File: config.mk
export PLATFORM = ihp-sg13g2
export DESIGN_NAME = fetch_stage
export DESIGN_NICKNAME = d
export VERILOG_FILES = /design/src/rtl/fetch_stage.sv
export SDC_FILE = /design/constraint.sdc
export NUM_CORES = 1
export LEC_CHECK = 0
export ABC_AREA = 1
export BUFFER_PORTS_ARGS = -buffer_cell sg13g2_buf_2
export CAP_MARGIN = 20
export CORE_MARGIN = 22
export CORE_UTILIZATION = 57
export DETAILED_ROUTE_END_ITERATION = 12
export HOLD_SLACK_MARGIN = 0.02
export PLACE_DENSITY = 0.81
export SYNTH_ARGS = -nofsm -noshare
export SYNTH_HDL_FRONTEND = slang
export SYNTH_SLANG_ARGS = --single-unit
File: constraint.sdc
create_clock -name clk -period 1.72 [get_ports clk]
set_input_delay 0.43 -clock clk [delete_from_list [all_inputs] [get_ports clk]]
set_output_delay 0.43 -clock clk [all_outputs]
set_load 0.01 [all_outputs]
File: src/rtl/fetch_stage.sv
// Instruction fetch stage: issues sequential imem reads, buffers returned words
// with their PCs in an in-order FIFO and hands them to decode; branches redirect.
module fetch_stage #(
    parameter int unsigned         PC_WIDTH   = 12,
    parameter int unsigned         INST_WIDTH = 16,
    parameter logic [PC_WIDTH-1:0] RESET_PC   = '0,
    parameter int unsigned         BUF_DEPTH  = 2
) (
    input  logic                  clk,
    input  logic                  reset,
    output logic                  imem_req,
    output logic [PC_WIDTH-1:0]   imem_addr,
    input  logic                  imem_ready,
    input  logic                  imem_rvalid,
    input  logic [INST_WIDTH-1:0] imem_rdata,
    output logic                  validD,
    output logic [INST_WIDTH-1:0] instD,
    output logic [PC_WIDTH-1:0]   pcD,
    input  logic                  stallD,
    input  logic                  branchD,
    input  logic [PC_WIDTH-1:0]   PC_branch
);

    localparam int unsigned CW = $clog2(BUF_DEPTH + 1);
    localparam int unsigned AW = $clog2(BUF_DEPTH);
    localparam logic [CW:0]   CREDIT_MAX = (CW + 1)'(BUF_DEPTH);
    localparam logic [CW-1:0] FULL       = CW'(BUF_DEPTH);

    typedef struct packed {
        logic [PC_WIDTH-1:0]   pc;
        logic [INST_WIDTH-1:0] inst;
    } entry_t;

    entry_t              fifo_q [BUF_DEPTH];
    logic [PC_WIDTH-1:0] tag_q  [BUF_DEPTH];

    logic [PC_WIDTH-1:0] fetch_pc_q, fetch_pc_d;
    logic [CW-1:0]       count_q, count_d;
    logic [CW-1:0]       outstanding_q, outstanding_d;
    logic [CW-1:0]       drop_cnt_q, drop_cnt_d;
    logic [AW-1:0]       rd_ptr_q, rd_ptr_d;
    logic [AW-1:0]       wr_ptr_q, wr_ptr_d;
    logic [AW-1:0]       tag_rd_q, tag_rd_d;
    logic [AW-1:0]       tag_wr_q, tag_wr_d;

    logic                pop;
    logic                push;
    logic                accept;
    logic                rsp_v;
    logic [CW:0]         credit_used;
    entry_t              head;

    // A pop this cycle frees its slot in time for the response of a request
    // issued now, which is what sustains one instruction per cycle at depth 2.
    always_comb begin
        pop         = (count_q != '0) && !stallD;
        credit_used = {1'b0, count_q} + {1'b0, outstanding_q} - (CW + 1)'(pop);
        imem_req    = !reset && (credit_used < CREDIT_MAX);
        imem_addr   = fetch_pc_q;
        accept      = imem_req && imem_ready;
        rsp_v       = imem_rvalid && (outstanding_q != '0);
        push        = rsp_v && (drop_cnt_q == '0) && !branchD;
    end

    always_comb begin
        fetch_pc_d    = fetch_pc_q;
        count_d       = count_q;
        outstanding_d = outstanding_q + CW'(accept) - CW'(rsp_v);
        drop_cnt_d    = drop_cnt_q;
        rd_ptr_d      = rd_ptr_q;
        wr_ptr_d      = wr_ptr_q;
        tag_rd_d      = tag_rd_q + AW'(rsp_v);
        tag_wr_d      = tag_wr_q + AW'(accept);

        if (branchD) begin
            fetch_pc_d = PC_branch;
            count_d    = '0;
            rd_ptr_d   = '0;
            wr_ptr_d   = '0;
            // Everything still in flight after this edge belongs to the old path.
            drop_cnt_d = outstanding_d;
        end else begin
            if (accept) begin
                fetch_pc_d = fetch_pc_q + 1'b1;
            end
            if (rsp_v && (drop_cnt_q != '0)) begin
                drop_cnt_d = drop_cnt_q - 1'b1;
            end
            count_d  = count_q + CW'(push) - CW'(pop);
            rd_ptr_d = rd_ptr_q + AW'(pop);
            wr_ptr_d = wr_ptr_q + AW'(push);
        end
    end

    always_ff @(posedge clk) begin
        if (reset) begin
            fetch_pc_q    <= RESET_PC;
            count_q       <= '0;
            outstanding_q <= '0;
            drop_cnt_q    <= '0;
            rd_ptr_q      <= '0;
            wr_ptr_q      <= '0;
            tag_rd_q      <= '0;
            tag_wr_q      <= '0;
        end else begin
            assert (!(push && !pop && (count_q == FULL)));
            fetch_pc_q    <= fetch_pc_d;
            count_q       <= count_d;
            outstanding_q <= outstanding_d;
            drop_cnt_q    <= drop_cnt_d;
            rd_ptr_q      <= rd_ptr_d;
            wr_ptr_q      <= wr_ptr_d;
            tag_rd_q      <= tag_rd_d;
            tag_wr_q      <= tag_wr_d;
        end
    end

    always_ff @(posedge clk) begin
        if (accept) begin
            tag_q[tag_wr_q] <= fetch_pc_q;
        end
        if (push) begin
            fifo_q[wr_ptr_q] <= '{pc: tag_q[tag_rd_q], inst: imem_rdata};
        end
    end

    always_comb begin
        head   = fifo_q[rd_ptr_q];
        validD = (count_q != '0);
        instD  = validD ? head.inst : '0;
        pcD    = validD ? head.pc   : '0;
    end

endmodule

==> results.py, run 1 <==
metrics = {
    "placement": {
        "dp.final_hpwl_um": 12610,
        "gp_congestion": 0.5416,
        "port_buffers": 75,
        "dpl_cell_area_sq_um": 10400,
    },
    "pwr": {
        "combPwrFrac_pct": 10.1,
        "p_int_uw": 4777,
        "sw_frac_of_total_pct": 17.79,
        "p_per_area_nw_per_um2": 532.4,
        "vdd_ir_drop_max_v": 0.01183,
        "power_leakage_uw": 0.3234,
        "pwr-share-clk_pct": 22.4,
        "p_switching_uw": 1034,
        "seqPwrFrac_pct": 67.5,
    },
    "final_layout": {
        "finalCoreUtilization_pct": 72.57,
        "syn2layout_area_growth_pct": 23.06,
        "diodes": 0,
        "seqCellArea_sq_um": 5000,
        "multi_input_area_sq_um": 3282,
        "final_nets": 765,
        "final_area_sq_um": 10910,
        "num-fill-cells": 657,
        "drive_gt1_share_pct": 17.46,
    },
    "floorplan": {
        "initial_core_util_pct": 58.98,
        "die_h_um": 168.7,
        "die_area_sq_um": 28470,
        "die_x_um": 168.7,
        "core_area_sq_um": 15040,
        "taps": 0,
        "num_io_pins": 76,
        "num_rows": 32,
    },
    "cts": {
        "holdBufCountCts": 0,
        "cts_buffer_depth": 2,
        "cts_root_buffer": "buf_4",
        "cts_inserted_buffers": 17,
        "path_clk_slew_ps": 40,
        "cts.sinks": 102,
        "worstSkewPairLatency_ps": 340,
        "cts_tree": "done",
        "htreeDepth": 4,
    },
    "drt": {
        "wirelength_um": 15910,
        "ant_nets": 0,
        "dr.pass1.iters": 4,
        "dr.first_iter.drc_count": 204,
        "wl_metal3_um": 6727,
        "vias_per_cell": 5.367,
        "wl_metal4_um": 445,
        "vias": 3966,
        "routedWlPerCell_um": 21.53,
        "drc": 0,
        "wirelength_metal2_um": 8737,
    },
    "yosys": {
        "ys_top_cells_by_area": "dfrbpq_1, o21ai_1, mux2_1, nand2_1, a21oi_1",
        "ys_types": 26,
        "synth.most_common_cell": "dfrbpq_1",
        "syn_area_per_cell_sq_um": 17.25,
        "syn-cell-area_sq_um": 8869,
        "synth_ff_type": "dfrbpq_1",
        "yosys_warnings": 1,
        "yosys.area.top_type_share_pct": 56.34,
        "syn_inst": 514,
        "ys_ff_latch": 102,
        "yosys-top-cells-count": "dfrbpq_1, o21ai_1, nand2_1, inv_1, a21oi_1",
        "synth_top_area_cell": "dfrbpq_1",
        "ys_seq_area_share_pct": 56.34,
    },
    "status": {
        "violations": "fanout limit",
        "status": "finished, violations left",
    },
    "global_routing": {
        "grtUsageTotal_pct": 7.717,
        "grt_max_degree": 17,
        "antenna_found_initial": 0,
        "grt_pass1_vias": 4171,
        "gr-total-overflow": 0,
        "grt_pass1_wl_um": 25610,
    },
    "worst_hold_path": {
        "hold_class": "primary input to flip-flop",
    },
    "worst_setup_path": {
        "cp-end-kind": "output pin",
        "crit_type": "flip-flop to output pin",
        "critical_path_arrival_ps": 1220,
        "crit_path_max_fanout": 4,
        "cp-start-kind": "flip-flop",
        "worst_ep_required_time_ps": 1290,
    },
    "sta": {
        "final.period_utilization_pct": 95.88,
        "drv_fanout": 1,
        "max_freq_ghz": 0.6063,
        "slew_headroom_pct": 88.72,
        "hold_viol_final": 0,
        "setup-violations-final": 0,
        "tightest_slew_ps": 282.8,
        "fin_skew_ps": 6.831,
        "min_period_ps": 1649,
        "rsz0062_at_grt": "yes",
        "slew_violations": 0,
    },
    "run": {
        "max_cap_violations": 0,
    },
}
## final timing paths
kind / slack [ps] / from / depth (start not counted) / to
setup / recovery: 70 / count_q[1]$_SDFF_PP0_ / 8 / imem_req
hold / removal: 270 / imem_rdata[4] / 3 / fifo_q[0][4]$_DFFE_PP_
setup reg to reg: 190 / count_q[1]$_SDFF_PP0_ / 14 / tag_q[0][1]$_DFFE_PP_
hold reg to reg: 290 / tag_q[0][7]$_DFFE_PP_ / 2 / tag_q[0][7]$_DFFE_PP_
## layout by cell type (no fill, tap or decap), drive strengths merged, types with 2 or more instances in the layout
| master | n |
|---|---|
| xnor2 | 9 |
| tiehi | 102 |
| a21oi | 50 |
| a22oi | 11 |
| buf | 144 |
| nand4 | 2 |
| dfrbpq | 102 |
| nor2 | 13 |
| nand2 | 89 |
| and2 | 3 |
| nand3 | 11 |
| mux2 | 40 |
| a21o | 2 |
| o21ai | 88 |
| nor3 | 3 |
| inv | 66 |
## power by group through the flow
stage                     sequential, uW  clock [uW]  combinational, uW
final                               3920        1300                588
after global routing                3950        1400                667
after CTS                           3930        1320                582
after detailed placement            3960           0                574
after global placement              3940           0                542
after floorplan                     3920           0                417
## routing by layer
metal	vias up	share of wire (%)	global-route usage [%]
Metal1	2132	-	-
Metal4	0	2.8	0.2074
Metal3	97	42	11.84
Metal5	-	0	0
Metal2	1737	55	19.75
## state kept, by name, indices dropped and copies added (netlist names)
| register | flops |
|---|---|
| rd_ptr_q | 1 |
| tag_rd_q | 1 |
| drop_cnt_q | 2 |
| wr_ptr_q | 1 |
| imem_addr | 12 |
| tag_q | 24 |
| count_q | 2 |
| outstanding_q | 2 |
| fifo_q | 56 |
| tag_wr_q | 1 |
## worst max-delay path, stage by stage, from the launching register on
cell and delay, ps:
dfrbpq_2 210, nor2_2 50, nor2_2 90, nand3_1 160
nand2_1 100, inv_1 40, a21oi_1 80, nor2_2 60
buf_2 90
## final cells by class
cell class                      count  share of cell area, %
Multi-Input combinational cell    325                  30.07
Clock inverter                     10                 0.4988
Tie cell                          102                  6.783
Timing Repair Buffer              127                  10.32
Sequential cell                   102                  45.82
Inverter                           56                  2.909
Clock buffer                       17                  3.591
## stage by stage
| stage | power [uW] | worst slack [ps] | std cells | hold slack, ps | TNS (ps) |
|---|---|---|---|---|---|
| floorplan | 4339 | 284.9 | 615 | 266.8 | 0 |
| global placement | 4486 | 100.6 | 707 | 277.6 | 0 |
| detailed placement | 4538 | -55.21 | 708 | 282.5 | -193.8 |
| CTS | 5833 | 20.16 | 735 | 251.8 | 0 |
| global route | 6020 | -30.93 | 739 | 235.0 | -42.57 |
| finish | 5811 | 70.78 | 739 | 267.9 | 0 |
## cells by family after synthesis
family                 count (synthesis)  synth area share [%]
other                                  1               0.08184
AO/OA/AOI/OAI                        152                 15.91
XOR/XNOR                              10                 1.637
flip-flops                           102                 56.34
buffers and inverters                 86                 6.649
multiplexers                          40                 8.184
AND/OR/NAND/NOR                      123                 11.19
## repair_timing
action / CTS / global route
gates resized for setup: 7 / 6
pin swaps: 0 / 1
gates cloned: 0 / 0
endpoints found under the hold margin: 0 / 0
setup buffers: 0 / 4
endpoints found under the setup margin: 16 / 19
No activity file was read; power rests on OpenSTA's default activity.
==> run 2: changes to the inputs <==
--- a/config.mk
+++ b/config.mk
@@ -9,10 +9,11 @@
 export BUFFER_PORTS_ARGS = -buffer_cell sg13g2_buf_2
 export CAP_MARGIN = 20
 export CORE_MARGIN = 22
-export CORE_UTILIZATION = 57
+export CORE_UTILIZATION = 59
 export DETAILED_ROUTE_END_ITERATION = 12
 export HOLD_SLACK_MARGIN = 0.02
-export PLACE_DENSITY = 0.81
+export PLACE_DENSITY = 0.83
+export SLEW_MARGIN = 5
 export SYNTH_ARGS = -nofsm -noshare
 export SYNTH_HDL_FRONTEND = slang
 export SYNTH_SLANG_ARGS = --single-unit
==> constraint.sdc (replaced) <==
create_clock -name clk -period 1.9 [get_ports clk]
set_input_delay 0.475 -clock clk [delete_from_list [all_inputs] [get_ports clk]]
set_output_delay 0.475 -clock clk [all_outputs]
set_load 0.01 [all_outputs]
==> results.py, run 2 (synthesis results as in run 1) <==
metrics = {
    "floorplan": {
        "die_h_um": 166.6,
        "core_area_sq_um": 14810,
        "die_area_sq_um": 27760,
        "die_x_um": 166.6,
        "num_rows": 32,
        "num_io_pins": 76,
        "taps": 0,
        "initial_core_util_pct": 59.90,
    },
    "worst_hold_path": {
        "hold_class": "flip-flop to flip-flop",
        "hold_depth": 2,
        "min_to": "tag_q[0][10]$_DFFE_PP_",
        "hold_start": "tag_q[0][10]$_DFFE_PP_",
    },
    "drt": {
        "dr.pass1.iters": 6,
        "wirelength_um": 15400,
        "dr.first_iter.drc_count": 177,
        "wl_metal4_um": 298,
        "wl_metal3_um": 6688,
        "vias_per_cell": 5.382,
        "wirelength_metal2_um": 8399,
        "drc": 0,
        "routedWlPerCell_um": 21.09,
        "ant_nets": 0,
        "vias": 3929,
    },
    "sta": {
        "tightest_slew_ps": 412.6,
        "setup-violations-final": 0,
        "final.period_utilization_pct": 92.13,
        "rsz0062_at_grt": "no",
        "slew_headroom_pct": 83.54,
        "tns_ps": 0,
        "min_period_ps": 1750,
        "drv_fanout": 1,
        "fin_skew_ps": 4.910,
        "max_freq_ghz": 0.5713,
        "slew_violations": 0,
        "hold_viol_final": 0,
    },
    "cts": {
        "htreeDepth": 4,
        "cts_tree": "done",
        "cts_inserted_buffers": 17,
        "cts.sinks": 102,
        "worstSkewPairLatency_ps": 330,
        "cts_buffer_depth": 2,
        "cts_root_buffer": "buf_4",
        "path_clk_slew_ps": 40,
        "holdBufCountCts": 0,
    },
    "final_layout": {
        "syn2layout_area_growth_pct": 22.01,
        "top_register": "fifo_q",
        "final_nets": 756,
        "fin_cells": 730,
        "layout_common_cells": "dfrbpq_1, tiehi, o21ai_1",
        "drive_gt1_share_pct": 16.85,
        "diodes": 0,
        "largest_register_ffs": 56,
        "final_area_sq_um": 10820,
    },
    "worst_setup_path": {
        "cp-start-kind": "flip-flop",
        "critical_path_arrival_ps": 1280,
        "crit_path_max_fanout": 4,
        "r2r-end": "fifo_q[0][13]$_DFFE_PP_",
        "max_stage_delay_ps": 230,
        "path_cells": "inv_2 > nand2_2 > nand2_2 > nand2_1 > nand2_2 > nand2_2 > nand2_2 > nand2_1 > nand2_1 > nor2_2 > buf_2",
        "crit_path_top_delay_cell": "dfrbpq_1",
        "worst_path_most_repeated_cell": "nand2_2",
        "crit_type": "flip-flop to output pin",
        "r2r_cells": 8,
        "rrSetupSlack_ps": 310,
        "worstReg2RegStart": "outstanding_q[0]$_SDFF_PP0_",
        "cp-end-kind": "output pin",
        "worst_ep_required_time_ps": 1420,
    },
    "placement": {
        "gp_congestion": 0.5435,
        "port_buffers": 75,
        "dp.final_hpwl_um": 12450,
        "dp.cells": 703,
        "dpl_cell_area_sq_um": 10360,
    },
    "global_routing": {
        "antenna_found_initial": 0,
        "grt_max_degree": 17,
        "grt_pass1_vias": 4005,
        "grtUsageTotal_pct": 7.503,
        "gr-total-overflow": 0,
        "grt_pass1_wl_um": 24520,
    },
    "pwr": {
        "power_leakage_uw": 0.3046,
        "power_uw": 5230,
        "vdd_ir_drop_max_v": 0.008298,
        "p_per_area_nw_per_um2": 483.3,
    },
    "run": {
        "max_cap_violations": 0,
    },
    "status": {
        "violations": "fanout limit",
        "status": "finished, violations left",
    },
}
-- run 2: cell count changes in the layout (fill, tap and decap cells not counted), sizes merged --
cell / delta
buf: -9
-- run 2: per-layer routing --
metal | part of all wire (%) | vias up | GRT usage [%]
Metal1 | - | 2128 | -
Metal2 | 55 | 1736 | 19.23
Metal3 | 43 | 61 | 11.68
Metal4 | 1.9 | 4 | 0
Metal5 | 0.052 | - | 0
-- run 2: worst max path at each step --
stage	start	end	slack (ps)	cells past startpoint
after floorplan	stallD	tag_q[0][9]$_DFFE_PP_	420	13
after global placement	imem_rvalid	fifo_q[0][7]$_DFFE_PP_	160	9
after detailed placement	imem_rvalid	fifo_q[0][13]$_DFFE_PP_	80	9
after CTS	count_q[0]$_SDFF_PP0_	instD[12]	50	7
after global routing	count_q[0]$_SDFF_PP0_	imem_req	10	11
final	count_q[0]$_SDFF_PP0_	imem_req	150	11
-- run 2: what timing repair did --
item,4_1_cts,5_1_grt
setup buffers,0,0
setup endpoints to repair,0,17
gates resized for setup,0,6
-- run 2: area by class of cell --
cell class                      count  area, sq um
Multi-Input combinational cell    325         3279
Sequential cell                   102         4997
Clock inverter                     10        54.43
Inverter                           56        315.7
Clock buffer                       17        391.9
Tie cell                          102        740.3
Timing Repair Buffer              118         1043
Fill cell                         695         3984
-- run 2: report_power, final --
group / total (uW) / switching (uW) / internal, uW
Clock: 1160 / 510 / 651
Combinational: 519 / 302 / 217
Sequential: 3550 / 99.1 / 3450
-- run 2: per-stage QoR --
stage	util, %	hold slack [ps]	setup slack, ps
3_5_place_dp	69.99	282.5	83.81
2_1_floorplan	-	266.8	419.9
4_1_cts	73.00	290.8	48.98
5_1_grt	73.09	280.7	14.91
6_report	73.09	290.5	149.6
3_3_place_gp	69.99	278.7	156.8
-- run 2: critical path: cells and delay by family (launching register included) --
kind / cells / cell delay [ps]
buf+inv: 2 / 160
flops: 1 / 230
simple gates: 9 / 560
